$ cat config.mk
export PLATFORM = asap7
export DESIGN_NAME = jtdd_rom_arb
export DESIGN_NICKNAME = d
export VERILOG_FILES = /design/src/rtl/jtdd_rom_arb.sv
export SDC_FILE = /design/constraint.sdc
export NUM_CORES = 1
export LEC_CHECK = 0
export BUFFER_PORTS_ARGS = -buffer_cell BUFx2_ASAP7_75t_R
export CAP_MARGIN = 25
export CORE_MARGIN = 1
export CORE_UTILIZATION = 52
export CORNER = TC
export DETAILED_ROUTE_END_ITERATION = 12
export GPL_TIMING_DRIVEN = 0
export PLACE_DENSITY_LB_ADDON = 0.2
export SLEW_MARGIN = 20
export SYNTH_ARGS = -nofsm -noshare
export SYNTH_HDL_FRONTEND = slang
export SYNTH_SLANG_ARGS = --single-unit
$ cat constraint.sdc
# times in ps, capacitances in fF
create_clock -name clk -period 360 [get_ports clk]
set_input_delay 18 -clock clk [delete_from_list [all_inputs] [get_ports clk]]
set_output_delay 18 -clock clk [all_outputs]
set_load 5 [all_outputs]
$ cat src/rtl/jtdd_rom_arb.sv
// jtdd_rom_arb: shares one SDRAM ROM read port between the main CPU (0),
// the sound CPU (1) and the MCU (2). Each requester owns a one-entry cache
// (address + byte), so repeated reads of the same byte return with no latency.
// Misses are served one at a time with a round-robin pointer.
module jtdd_rom_arb #(
    parameter int unsigned AW0  = 18,
    parameter int unsigned AW1  = 15,
    parameter int unsigned AW2  = 14,
    parameter logic [21:0] OFF1 = 22'h04_0000,
    parameter logic [21:0] OFF2 = 22'h05_0000
) (
    input  logic           clk,
    input  logic           rst,
    input  logic           downloading,
    input  logic           cpu0_cs,
    input  logic [AW0-1:0] cpu0_addr,
    output logic [7:0]     cpu0_data,
    output logic           cpu0_ok,
    input  logic           cpu1_cs,
    input  logic [AW1-1:0] cpu1_addr,
    output logic [7:0]     cpu1_data,
    output logic           cpu1_ok,
    input  logic           cpu2_cs,
    input  logic [AW2-1:0] cpu2_addr,
    output logic [7:0]     cpu2_data,
    output logic           cpu2_ok,
    output logic           sdram_req,
    output logic [21:0]    sdram_addr,
    input  logic [7:0]     sdram_data,
    input  logic           sdram_ok
);

    typedef enum logic [0:0] {StIdle, StWait} state_t;

    state_t         state_q, state_d;
    logic [1:0]     gnt_q, gnt_d;
    logic [1:0]     ptr_q, ptr_d;
    logic           req_q, req_d;
    logic [21:0]    addr_q, addr_d;
    logic [AW0-1:0] caddr0_q, caddr0_d;
    logic [AW1-1:0] caddr1_q, caddr1_d;
    logic [AW2-1:0] caddr2_q, caddr2_d;
    logic [7:0]     cdata0_q, cdata0_d;
    logic [7:0]     cdata1_q, cdata1_d;
    logic [7:0]     cdata2_q, cdata2_d;
    logic [2:0]     cvalid_q, cvalid_d;

    logic [2:0]     hit;
    logic [2:0]     miss;
    logic [21:0]    full0, full1, full2;
    logic [1:0]     sel;
    logic           sel_valid;
    logic [1:0]     cand;

    // Hits are combinational so a cached byte is returned in the same cycle
    assign hit[0] = cpu0_cs & cvalid_q[0] & (cpu0_addr == caddr0_q);
    assign hit[1] = cpu1_cs & cvalid_q[1] & (cpu1_addr == caddr1_q);
    assign hit[2] = cpu2_cs & cvalid_q[2] & (cpu2_addr == caddr2_q);
    assign miss   = {cpu2_cs, cpu1_cs, cpu0_cs} & ~hit;

    assign cpu0_ok    = hit[0];
    assign cpu1_ok    = hit[1];
    assign cpu2_ok    = hit[2];
    assign cpu0_data  = cdata0_q;
    assign cpu1_data  = cdata1_q;
    assign cpu2_data  = cdata2_q;
    assign sdram_req  = req_q;
    assign sdram_addr = addr_q;

    // SDRAM byte addresses; the 22-bit sums wrap rather than saturate
    assign full0 = 22'(cpu0_addr);
    assign full1 = 22'(cpu1_addr) + OFF1;
    assign full2 = 22'(cpu2_addr) + OFF2;

    // Round-robin pick: first missing requester at ptr, ptr+1, ptr+2 (mod 3)
    always_comb begin
        sel       = 2'd0;
        sel_valid = 1'b0;
        cand      = ptr_q;
        for (int i = 0; i < 3; i++) begin
            if (!sel_valid && miss[cand]) begin
                sel       = cand;
                sel_valid = 1'b1;
            end
            cand = (cand == 2'd2) ? 2'd0 : cand + 2'd1;
        end
    end

    // Next-state logic: grant on a miss in idle, fill the cache on sdram_ok
    always_comb begin
        state_d  = state_q;
        gnt_d    = gnt_q;
        ptr_d    = ptr_q;
        req_d    = req_q;
        addr_d   = addr_q;
        caddr0_d = caddr0_q;
        caddr1_d = caddr1_q;
        caddr2_d = caddr2_q;
        cdata0_d = cdata0_q;
        cdata1_d = cdata1_q;
        cdata2_d = cdata2_q;
        cvalid_d = cvalid_q;
        unique case (state_q)
            StIdle: begin
                if (!downloading && sel_valid) begin
                    gnt_d   = sel;
                    req_d   = 1'b1;
                    state_d = StWait;
                    case (sel)
                        2'd0: begin
                            caddr0_d    = cpu0_addr;
                            addr_d      = full0;
                            cvalid_d[0] = 1'b0;
                        end
                        2'd1: begin
                            caddr1_d    = cpu1_addr;
                            addr_d      = full1;
                            cvalid_d[1] = 1'b0;
                        end
                        default: begin
                            caddr2_d    = cpu2_addr;
                            addr_d      = full2;
                            cvalid_d[2] = 1'b0;
                        end
                    endcase
                end
            end
            StWait: begin
                if (sdram_ok) begin
                    req_d   = 1'b0;
                    state_d = StIdle;
                    ptr_d   = (gnt_q == 2'd2) ? 2'd0 : gnt_q + 2'd1;
                    case (gnt_q)
                        2'd0: begin
                            cdata0_d    = sdram_data;
                            cvalid_d[0] = 1'b1;
                        end
                        2'd1: begin
                            cdata1_d    = sdram_data;
                            cvalid_d[1] = 1'b1;
                        end
                        default: begin
                            cdata2_d    = sdram_data;
                            cvalid_d[2] = 1'b1;
                        end
                    endcase
                end
            end
            default: state_d = StIdle;
        endcase
        // A download rewrites the ROM, so no cached byte may survive it
        if (downloading) cvalid_d = 3'b000;
    end

    // State and cache registers
    always_ff @(posedge clk or posedge rst) begin
        if (rst) begin
            state_q  <= StIdle;
            gnt_q    <= 2'd0;
            ptr_q    <= 2'd0;
            req_q    <= 1'b0;
            addr_q   <= 22'd0;
            caddr0_q <= '0;
            caddr1_q <= '0;
            caddr2_q <= '0;
            cdata0_q <= 8'd0;
            cdata1_q <= 8'd0;
            cdata2_q <= 8'd0;
            cvalid_q <= 3'b000;
        end else begin
            state_q  <= state_d;
            gnt_q    <= gnt_d;
            ptr_q    <= ptr_d;
            req_q    <= req_d;
            addr_q   <= addr_d;
            caddr0_q <= caddr0_d;
            caddr1_q <= caddr1_d;
            caddr2_q <= caddr2_d;
            cdata0_q <= cdata0_d;
            cdata1_q <= cdata1_d;
            cdata2_q <= cdata2_d;
            cvalid_q <= cvalid_d;
        end
    end

endmodule

[Word level (Yosys, flattened, before mapping)]
Index checks and enable logic that the tools add are counted.
Cells by class
  $add $sub $neg: 5
  $lt $le $gt $ge: 3
  equal/unequal tests: 18
  muxes and demuxes: 32
  bitwise operators: 11
  reductions and logical operators: 22
Operators by type and width (number)
  20-bit one-hot mux with 2 select lines: 1
  14-bit by 19-bit adder with 20-bit output (second input constant): 1
  15-bit by 19-bit adder with 20-bit output (second input constant): 1
  18-bit == test: 1
  3-bit AND reduction: 6
  1-bit 2-to-1 mux: 16
  15-bit == test: 1
  14-bit == test: 1
  2-bit 2-to-1 mux: 6
  3-bit by 2-bit != test with 1-bit output (second input constant): 4
  3-bit != test (second input constant): 4
  4-bit AND reduction: 3
  2-bit by 3-bit less-than comparator with 1-bit output (second input constant): 3
  3-bit 2-to-1 mux: 3
  2-bit by 1-bit adder with 2-bit output (second input constant): 3
  1-bit AND: 6
  1-bit binary-select mux with 2-bit select: 3
  2-bit == test (second input constant): 3
  3-bit one-hot mux with 2 select lines: 1
  2-bit AND reduction: 3
  2-bit by 1-bit == test with 1-bit output (second input constant): 2
  2-bit logical NOT: 2
  2-bit != test (second input constant): 2
  1-bit one-hot mux with 2 select lines: 2
  other kinds (6): 13
Word-level totals
  bits in registers: 102
  input bits: 62
  output and inout bits: 50
  logic and storage cells: 105

[Longest topological paths before layout]
Gate-level depths: netlist (run 1).
  depth after elaboration: 19
  mapped depth: 10
  mapped depth without buffers: 7

[Worst setup path before layout (run 1)]
Ideal clock, no wire load.
  path kind: register to register
  start: register caddr0_q[10]
  end: register addr_q[10], in the netlist sdram_addr[10]
  library setup time: 18.8 ps
  data arrival time: 335.5 ps
  slack: 5.7 ps
  cell stages (with the launch flop): 10
  buffers on the path: 2
  cell sequence: DFFASRHQNx1 XOR2x2 AND4x1 AND3x1 BUFx6f AO211x2 AND4x2 BUFx6f AO221x2 AO22x2
On the way
  cells in the longest elaborated chain, start to end: 15
  elaborated cells on any way between the ends: 25
  those cells by class: 2 x eq/ne; 13 x mux; 3 x bitwise; 7 x reduce/logical
RTL lines
  start, declared: RTL line 40  | logic [AW0-1:0] caddr0_q, caddr0_d;
  start signal, assigned: RTL line 176  | caddr0_q <= caddr0_d;
  18-bit == test *: RTL line 56  | assign hit[0] = cpu0_cs & cvalid_q[0] & (cpu0_addr == caddr0_q);
  1-bit AND *: RTL line 56
  3-bit NOT *: RTL line 59  | assign miss = {cpu2_cs, cpu1_cs, cpu0_cs} & ~hit;
  3-bit AND *: RTL line 59
  1-bit binary-select mux with 2-bit select: RTL line 81  | if (!sel_valid && miss[cand]) begin
  1-bit 2-to-1 mux (implied by the code): RTL line 81
  1-bit 2-to-1 mux: RTL line 81
  1-bit logical NOT: RTL line 81
  1-bit logical AND: RTL line 81
  1-bit 2-to-1 mux: RTL line 81
  1-bit logical NOT: RTL line 81
  1-bit logical AND: RTL line 81
  2-bit 2-to-1 mux / 1-bit 2-to-1 mux (equally long branches): RTL line 81
  2-bit by 1-bit == test with 1-bit output (tied with other cells): RTL line 109  | case (sel)
  20-bit one-hot mux with 2 select lines / 2-bit AND reduction (equally long branches)
  end signal, assigned: RTL line 175  | addr_q <= addr_d;
  end, declared: RTL line 39  | logic [21:0] addr_q, addr_d;
Mark *: on every way between the ends. The rest lies on a longest branch, timed or not. The select of a mux whose other input is x is not followed.
A chain may end at the register's enable or synchronous reset.

[Worst setup path after layout (run 1)]
Same ends and word-level chain as after synthesis.

==> results of run 1 <==
-- placed cells by master (no fill, tap or decap), types with 3 or more instances in the layout --
cell type    synthesis  layout
AOI22x1              4       4
TIELOx1              1       3
OAI21x1              4       4
AND4x2               3       3
OR4x1               20      20
AND5x1               5       5
AO221x2             10      10
OA211x2             10      10
OR3x1               36      36
AND4x1              10      11
BUFx2               17     210
INVx1              105     104
XNOR2x2              3       3
TIEHIx1              1      99
XOR2x2              27      27
AOI211x1             3       3
AND2x2              13      12
DFFASRHQNx1         99      99
OR2x2                5       5
AOI21x1              5       5
AO21x1              20      19
BUFx4                0       9
BUFx6f               9      17
NAND2x1             47      47
AND3x1               7       7
OA21x2              72      72
OR5x1                3       3
AO22x2              13      16
BUFx3                7      23
AO221x1              4       4
BUFx4f               1       7
OA22x2               5       5
NOR2x1               7       7
-- per-layer routing --
| metal | part of all wire [%] | vias to the layer above | wire, um |
|---|---|---|---|
| M3 | 50 | 593 | 1070 |
| M1 | - | 2610 | - |
| M6 | 0 | 0 | 0 |
| M4 | 13 | 90 | 273 |
| M2 | 34 | 3867 | 740 |
| M5 | 3.6 | 0 | 77 |
| M7 | 0 | - | 0 |
-- power breakdown --
group	leakage (nW)	switching, W	internal (W)	total [W]
clock	2.20	0.000125	0.0000686	0.000194
sequential	18.3	0.000125	0.000550	0.000674
combinational	61.3	0.000450	0.000479	0.000929
-- worst paths after layout --
path | slack, ps | start | to
min reg2reg | 59 | caddr0_q[16]$_DFFE_PP0P_ | caddr0_q[16]$_DFFE_PP0P_
max reg2reg | -14 | caddr0_q[10]$_DFFE_PP0P_ | sdram_addr[10]$_DFFE_PP0P_
min | 0.3 | rst | sdram_addr[17]$_DFFE_PP0P_
max | -14 | caddr0_q[10]$_DFFE_PP0P_ | sdram_addr[10]$_DFFE_PP0P_
max in group asynchronous | 312 | rst | caddr2_q[12]$_DFFE_PP0P_
min in group clk | 4 | sdram_data[0] | cpu1_data[0]$_DFFE_PP0P_
-- registers in the layout, summed over array words and instances, names as in the netlist --
signal	flops
gnt_q	2
caddr2_q	14
cpu0_data	8
state_q	1
cpu1_data	8
sdram_addr	19
caddr1_q	15
cpu2_data	8
caddr0_q	18
cvalid_q	3
sdram_req	1
ptr_q	2
-- cells by family after synthesis --
group | after synthesis | share of synthesized area, %
DFF | 99 | 43.8
other | 2 | 0.102
buffers and inverters | 139 | 9.20
AOI/OAI and AO/OA | 162 | 22.7
and+or+nand+nor | 164 | 18.4
xor gates and xnor gates | 31 | 5.83
-- timing repair --
action	4_1_cts	5_1_grt
gates cloned	5	3
pin swaps	8	22
gates resized for setup	22	15
endpoints found under the setup margin	66	68
hold endpoints to repair	183	5
setup buffers	17	3
hold buffers	86	3
-- layout make-up --
cell class / count / area, um^2 / share of cell area (%)
Buffer: 34 / 3.72 / 3.27
Clock buffer: 10 / 1.12 / 0.987
Clock inverter: 6 / 1.06 / 0.936
Inverter: 105 / 4.64 / 4.08
Multi-Input combinational cell: 358 / 40.6 / 35.7
Sequential cell: 99 / 37.5 / 33.0
Tap cell: 94 / 2.74 / 2.41
Tie cell: 102 / 4.46 / 3.92
Timing Repair Buffer: 226 / 17.9 / 15.8
-- through the flow --
| step | instances | hold WS (ps) | area [um^2] |
|---|---|---|---|
| 2_1_floorplan | 697 | 14.8 | 90.0 |
| 3_3_place_gp | 899 | 39.0 | 101 |
| 3_5_place_dp | 901 | 30.7 | 101 |
| 4_1_cts | 1025 | 1.39 | 113 |
| 5_1_grt | 1034 | 0.156 | 114 |
| 6_report | 1034 | 0.339 | 114 |
-- critical path: stages, from the launching register on --
cell         delay [ps]
DFFASRHQNx1          71
BUFx3                26
OAI22x1              11
OR5x1                50
OR4x1                39
OA31x2               34
OR3x2                45
AND3x4               39
BUFx6f               26
AO22x2               27
==> metrics.csv, run 1 <==
metric;value;unit
failing checks;negative setup slack;
unrepaired setup endpoints after global routing;yes;
io pins;112;
critical path class;reg2reg;
# nets final;997;
cell count after synthesis;597;
Port Buffers;108;
Final Critical Period;374;ps
die width;14.8;um
gr usage total;11.8;%
sequential area share after synthesis;43.8;%
largest net degree at the start of global routing;46;
Core Util, Final;70.0;%
Hold Crit Class;in2async;
ant diodes;0;
final setup fails;50;
top-count cell post-synth;INVx1;
Die H;14.8;um
fraction of layout cells with a size suffix above 1;48.4;%
Required @ worst endpoint;424;ps
vias in the first global route;6715;
Mapped Avg Cell Area;0.143;um^2
Clock Sinks;99;
TNS Setup;-376;ps
M2 Usage GRT;27.4;%
first-pass GRT wire length;3.41;mm
P_leak;81.8;nW
grt total ovfl;0;
Worst-path clk slew;33;ps
antenna viol nets, final;0;
Startpoint Class;register;
Final period util;104;%
M4 usage;3.17;%
DP Worst Slack;-20.8;ps
Arr. time, crit path;438;ps
Fin Clk Skew;5.50;ps
CTS H-tree lvls;3;
worst reg-to-reg path cell count;9;
grt M3 use;24.1;%
largest area contributor in the netlist;DFFASRHQNx1;
number of vias per cell;6.92;
core footprint;162;um^2
DRT iter0 DRCs;169;
max-slew violations;0;
Netlist Area Pre-Place;85.6;um^2
Root Buffer;BUFx4;
GRT Max-Usage Layer;M2;
status;finished, violations left;
Fill cells;836;
Residual DRC;0;
TritonRoute pass-1 iters;4;
Final Hold Fails;0;
Syn. warnings;1;
top cells by area, synth;DFFASRHQNx1 (44%), OA21x2 (8.6%), INVx1 (5.4%);
top cells by count, synth;INVx1 (105), DFFASRHQNx1 (99), OA21x2 (72), NAND2x1 (47), OR3x1 (36);
Clk Latency, worst-skew pair;69;ps
Layout area overhead;32.9;%
power density over the cells;15800;mW/mm^2
total chip power;0.00180;W
f_max;2.67;GHz
CTS tree;done;
Slew HR;75.0;%
via count;7160;
Clock Path Buffers;2;
Seq cells post-synth;99;
dpl hpwl;1.55;mm
RePlAce Congestion;0.623;
Routed WL;2.16;mm
max-cap viol count;0;
FFs w/ async S/R, synth;100;%
Worst Setup End Kind;register;
WL/cell;2.09;um
num rows;47;
top_reg_cell synth;DFFASRHQNx1;
maximum vdd drop;4.29;mV
Starting Density;52.7;%
Least-Margin Pin Slew;80.2;ps
crit-path max FO;10;
Distinct cells, synth;46;
Yosys top cell area share;43.8;%
Final WS setup;-14.0;ps
cts bufs inserted;9;
die footprint;220;um^2
(Power assumes the default switching activity.)
==> inputs of run 2 (changes only) <==
CORE_UTILIZATION = 60   (was 52)
clock period = 475 ps   (was 360 ps; I/O delays follow)
==> metrics.csv, run 2 (synthesized netlist as in run 1, its figures left out) <==
metric;value;unit
RePlAce Congestion;0.612;
Arr. time, crit path;453;ps
maximum vdd drop;6.08;mV
CTS tree;done;
power density over the cells;12000;mW/mm^2
io pins;112;
Clock Path Buffers;2;
max-slew violations;0;
fraction of layout cells with a size suffix above 1;46.0;%
Final Critical Period;400;ps
via count;6957;
worst reg-to-reg path cell count;10;
commonest non-fill, non-tap cell in the layout;BUFx2;
core footprint;138;um^2
f_max;2.50;GHz
CP endpoint;sdram_addr[14]$_DFFE_PP0P_;
Worst R2R Start;caddr0_q[11]$_DFFE_PP0P_;
R2R Setup Slk;75;ps
Fin Clk Skew;5.80;ps
Slew HR;75.0;%
TNS Setup;0;ps
antenna viol nets, final;0;
TritonRoute pass-1 iters;4;
first-pass GRT wire length;3.23;mm
Startpoint Class;register;
status;finished, final reports clean;
Final period util;84.3;%
largest net degree at the start of global routing;49;
WL/cell;2.07;um
number of flip-flops in the largest register;19;
Least-Margin Pin Slew;80.1;ps
critical path class;reg2reg;
Hold Crit Class;in2reg;
# nets final;963;
Die H;13.9;um
Residual DRC;0;
CTS H-tree lvls;3;
post_cts resized;0;
number of vias per cell;7.01;
num rows;43;
Clock Sinks;99;
die width;13.9;um
Routed WL;2.06;mm
die footprint;194;um^2
Post-Layout Cell Count;992;
P_leak;75.1;nW
Post-CTS Setup Bufs;0;
gr usage total;13.0;%
Port Buffers;108;
DRT iter0 DRCs;181;
final setup fails;0;
max-cap viol count;0;
ant diodes;0;
Root Buffer;BUFx4;
Worst-path clk slew;33;ps
vias in the first global route;6475;
Fill cells;682;
Clk Latency, worst-skew pair;69;ps
unrepaired setup endpoints after global routing;no;
Layout area overhead;27.8;%
dpl hpwl;1.52;mm
Required @ worst endpoint;528;ps
grt total ovfl;0;
Crit. Startpoint;caddr0_q[11]$_DFFE_PP0P_;
crit-path max FO;10;
cts bufs inserted;9;
Reg-to-Reg End;sdram_addr[14]$_DFFE_PP0P_;
most frequent cells in the layout;BUFx2 (208), INVx1 (104), DFFASRHQNx1 (99), TIEHIx1 (99), OA21x2 (72);
Final Hold Fails;0;
placed cell count;893;
Worst Setup End Kind;register;
Starting Density;62.1;%
[run 2: cell count changes in the layout (fill, tap and decap cells not counted), moves of 2 or more]
cell / delta
INVx6: +2
BUFx3: -16
BUFx2: -2
AO22x1: +3
BUFx6f: -8
AO22x2: -3
BUFx4f: -6
[run 2: critical path, stage by stage (launching register included)]
cell and delay [ps]:
DFFASRHQNx1 83, OR2x2 30, AND5x1 42, AND3x1 30
BUFx6f 22, AO211x2 29, AND4x2 51, BUFx3 35
AO21x1 22, OA22x2 21, BUFx2 17
[run 2: timing repair]
| item | 4_1_cts | 5_1_grt |
|---|---|---|
| hold buffers | 74 | 9 |
| endpoints found under the setup margin | 0 | 0 |
| hold endpoints to repair | 115 | 9 |
[run 2: worst min-delay path by stage]
stage | cells past startpoint | end | startpoint | slack (ps)
final | 3 | caddr1_q[5]$_DFFE_PP0P_ | cpu1_addr[5] | 3
after CTS | 3 | caddr2_q[1]$_DFFE_PP0P_ | cpu2_addr[1] | 0.003
after floorplan | 1 | state_q$_DFF_PP0_ | sdram_ok | 21
after detailed placement | 2 | sdram_addr[1]$_DFFE_PP0P_ | rst | 37
after global routing | 3 | caddr1_q[4]$_DFFE_PP0P_ | cpu1_addr[4] | 0.03
after global placement | 2 | state_q$_DFF_PP0_ | sdram_ok | 45
[run 2: layer usage]
layer	wire, um	global-route usage [%]
M6	0	0
M7	0	0
M5	76	4.05
M4	274	3.17
M3	1040	27.2
M2	666	29.1
[run 2: layout make-up]
| class | instances | area (um^2) | area share, % |
|---|---|---|---|
| Multi-Input combinational cell | 357 | 40.1 | 36.7 |
| Clock buffer | 10 | 1.09 | 0.999 |
| Inverter | 105 | 4.64 | 4.24 |
| Tie cell | 102 | 4.46 | 4.08 |
| Sequential cell | 99 | 37.5 | 34.3 |
| Tap cell | 86 | 2.51 | 2.29 |
| Clock inverter | 6 | 1.11 | 1.01 |
| Timing Repair Buffer | 193 | 14.7 | 13.4 |
| Buffer | 34 | 3.28 | 3.00 |
[run 2: where the power goes]
group | switching [W] | internal (W) | total (W)
sequential | 0.0000990 | 0.000417 | 0.000516
combinational | 0.000325 | 0.000331 | 0.000656
clock | 0.0000941 | 0.0000508 | 0.000145
[run 2: metrics by stage]
step	setup WS (ps)	power, W	utilization [%]	area (um^2)	hold slack, ps
2_1_floorplan	121	0.00103	-	90.0	20.5
3_5_place_dp	95.7	0.00116	73.3	101	36.6
4_1_cts	78.7	0.00131	78.8	109	0.00298
6_report	74.8	0.00132	79.3	109	2.94
3_3_place_gp	98.1	0.00115	72.8	100	44.9
5_1_grt	65.6	0.00136	79.3	109	0.0329
==> inputs of run 3 (changes only) <==
ABC_AREA = 1   (was default)
CORE_UTILIZATION = 59   (was 60)
clock period = 370 ps   (was 475 ps; I/O delays follow)
==> metrics.csv, run 3 <==
metric;value;unit
number of flip-flops in the largest register;19;
TritonRoute pass-1 iters;4;
WL/cell;1.88;um
max-slew violations;0;
Worst Setup End Kind;register;
R2R Setup Slk;-72;ps
commonest non-fill, non-tap cell in the layout;BUFx2;
die width;15.0;um
Arr. time, crit path;492;ps
largest area contributor in the netlist;DFFASRHQNx1;
dpl hpwl;1.67;mm
Final period util;119;%
Starting Density;60.9;%
Clock Sinks;99;
power density over the cells;17700;mW/mm^2
placed cell count;1113;
main combinational cell family by area after synthesis;simple AND/OR/NAND/NOR gates;
top_reg_cell synth;DFFASRHQNx1;
Fin Clk Skew;6.42;ps
Worst R2R Start;caddr2_q[0]$_DFFE_PP0P_;
first-pass GRT wire length;3.80;mm
crit-path max FO;5;
max-cap viol count;0;
Mapped Avg Cell Area;0.123;um^2
ant diodes;0;
RePlAce Congestion;0.589;
Syn. warnings;1;
top cells by area, synth;DFFASRHQNx1 (37%), NOR2x1 (13%), NAND2x1 (11%);
core footprint;164;um^2
Residual DRC;0;
number of vias per cell;6.51;
area of the multi-input gates;55.9;um^2
DRT iter0 DRCs;157;
die footprint;226;um^2
most frequent cells in the layout;BUFx2 (230), INVx1 (145), NOR2x1 (127);
Netlist Area Pre-Place;100;um^2
Fill cells;725;
cts bufs inserted;9;
worst reg-to-reg path cell count;18;
num rows;47;
Seq cells post-synth;99;
fraction of layout cells with a size suffix above 1;34.5;%
maximum vdd drop;4.92;mV
CP endpoint;sdram_addr[5]$_DFFE_PP0P_;
gr usage total;13.0;%
Required @ worst endpoint;420;ps
largest net degree at the start of global routing;47;
Root Buffer;BUFx4;
final setup fails;73;
FFs w/ async S/R, synth;100;%
Port Buffers;105;
Final Critical Period;442;ps
Crit. Startpoint;caddr2_q[0]$_DFFE_PP0P_;
Post-Layout Cell Count;1298;
TNS Setup;-4351;ps
adder-cell share of the synthesized area;0;%
grt total ovfl;0;
cell count after synthesis;812;
top-count cell post-synth;NOR2x1;
Final Hold Fails;0;
Layout area overhead;36.7;%
Least-Margin Pin Slew;81.4;ps
Worst-path clk slew;33;ps
Final WS setup;-71.8;ps
failing checks;negative setup slack;
via count;8456;
Clock Path Buffers;2;
status;finished, violations left;
antenna viol nets, final;0;
hold_ws;1.88;ps
FF/Latch Area;37.5;um^2
unrepaired setup endpoints after global routing;yes;
top cells by count, synth;NOR2x1 (153), INVx1 (150), NAND2x1 (129), DFFASRHQNx1 (99), AO21x1 (60);
XOR/XNOR share of the synthesized area;3.68;%
# nets final;1261;
Reg-to-Reg End;sdram_addr[5]$_DFFE_PP0P_;
CTS tree;done;
Routed WL;2.45;mm
Hold Crit Class;in2async;
Startpoint Class;register;
Die H;15.0;um
critical path class;reg2reg;
Distinct cells, synth;30;
Yosys top cell area share;37.5;%
f_max;2.26;GHz
area fraction in compound gates after synthesis;17.2;%
io pins;112;
sequential area share after synthesis;37.5;%
P_leak;98.2;nW
Clk Latency, worst-skew pair;70;ps
CTS H-tree lvls;3;
post-synthesis simple-gate area fraction;32.4;%
vias in the first global route;7766;
Slew HR;74.6;%
[run 3: report_power, final]
part / switching [W] / leakage, nW / internal [W]
clock network: 0.000128 / 2.11 / 0.0000582
logic: 0.000902 / 79.3 / 0.000685
registers: 0.000123 / 16.8 / 0.000526
total: 0.00115 / 98.2 / 0.00127
[run 3: worst min-delay path by stage]
| stage | startpoint | endpoint | slack (ps) | depth (start not counted) |
|---|---|---|---|---|
| after CTS | sdram_data[6] | cpu2_data[6]$_DFFE_PP0P_ | 0.02 | 4 |
| after global placement | sdram_data[1] | cpu2_data[1]$_DFFE_PP0P_ | 46 | 2 |
| after floorplan | cpu0_addr[16] | caddr0_q[16]$_DFFE_PP0P_ | 23 | 2 |
| final | rst | cpu0_data[6]$_DFFE_PP0P_ | 2 | 5 |
| after global routing | rst | cpu0_data[6]$_DFFE_PP0P_ | 0.07 | 5 |
| after detailed placement | rst | caddr1_q[4]$_DFFE_PP0P_ | 27 | 2 |
[run 3: worst max-delay path: stages, from the launching register on]
cell and delay (ps):
DFFASRHQNx1 69, INVx1 19, NAND2x1 20, NAND2x1 18
NOR2x1 15, NAND2x1 15, NOR2x1 16, AOI21x1 30
NAND2x1 20, NAND2x1 18, NOR2x1 17, NAND2x1 24
NOR2x1 18, NAND2x1 19, NAND2x1 18, NOR2x2 24
BUFx6f 27, NAND3x1 16, NAND2x1 17
[run 3: timing repair]
action | in CTS | in global routing
pin swaps | 32 | 16
resized for setup | 65 | 20
endpoints found under the setup margin | 73 | 73
hold buffers | 107 | 4
setup buffers | 42 | 9
endpoints found under the hold margin | 140 | 5
gates cloned | 8 | 0
[run 3: logic make-up (layout without fill, tap and decap cells)]
kind of cell / Yosys count / after routing
and+or+nand+nor: 346 / 346
buffers and inverters: 184 / 476
AOI/OAI and AO/OA: 158 / 158
DFF: 99 / 99
xor gates and xnor gates: 23 / 23
other: 2 / 102
[run 3: area by class of cell]
class                           instances  share of cell area (%)
Buffer                                 30                    2.92
Inverter                              154                    5.13
Timing Repair Buffer                  276                    16.7
Tie cell                              102                    3.26
Clock inverter                          7                    1.02
Sequential cell                        99                    27.4
Multi-Input combinational cell        527                    40.8
Tap cell                               94                    2.00
Clock buffer                            9                   0.671
[run 3: per-layer routing]
layer	GRT usage, %	routed length, um	vias to the layer above
M1	-	-	3171
M2	29.9	812	4579
M3	27.2	1260	630
M4	3.17	296	76
M5	3.22	81	0
M6	0	0	0
M7	0	0	-
[run 3: metrics by stage]
stage	util, %	setup slack (ps)	total power, W	instance area [um^2]
6_report	83.2	-71.8	0.00242	137
2_1_floorplan	-	-45.0	0.00174	106
4_1_cts	81.7	-51.5	0.00234	134
3_5_place_dp	71.1	-91.4	0.00196	117
5_1_grt	83.2	-85.8	0.00250	137
3_3_place_gp	70.5	-90.6	0.00194	116
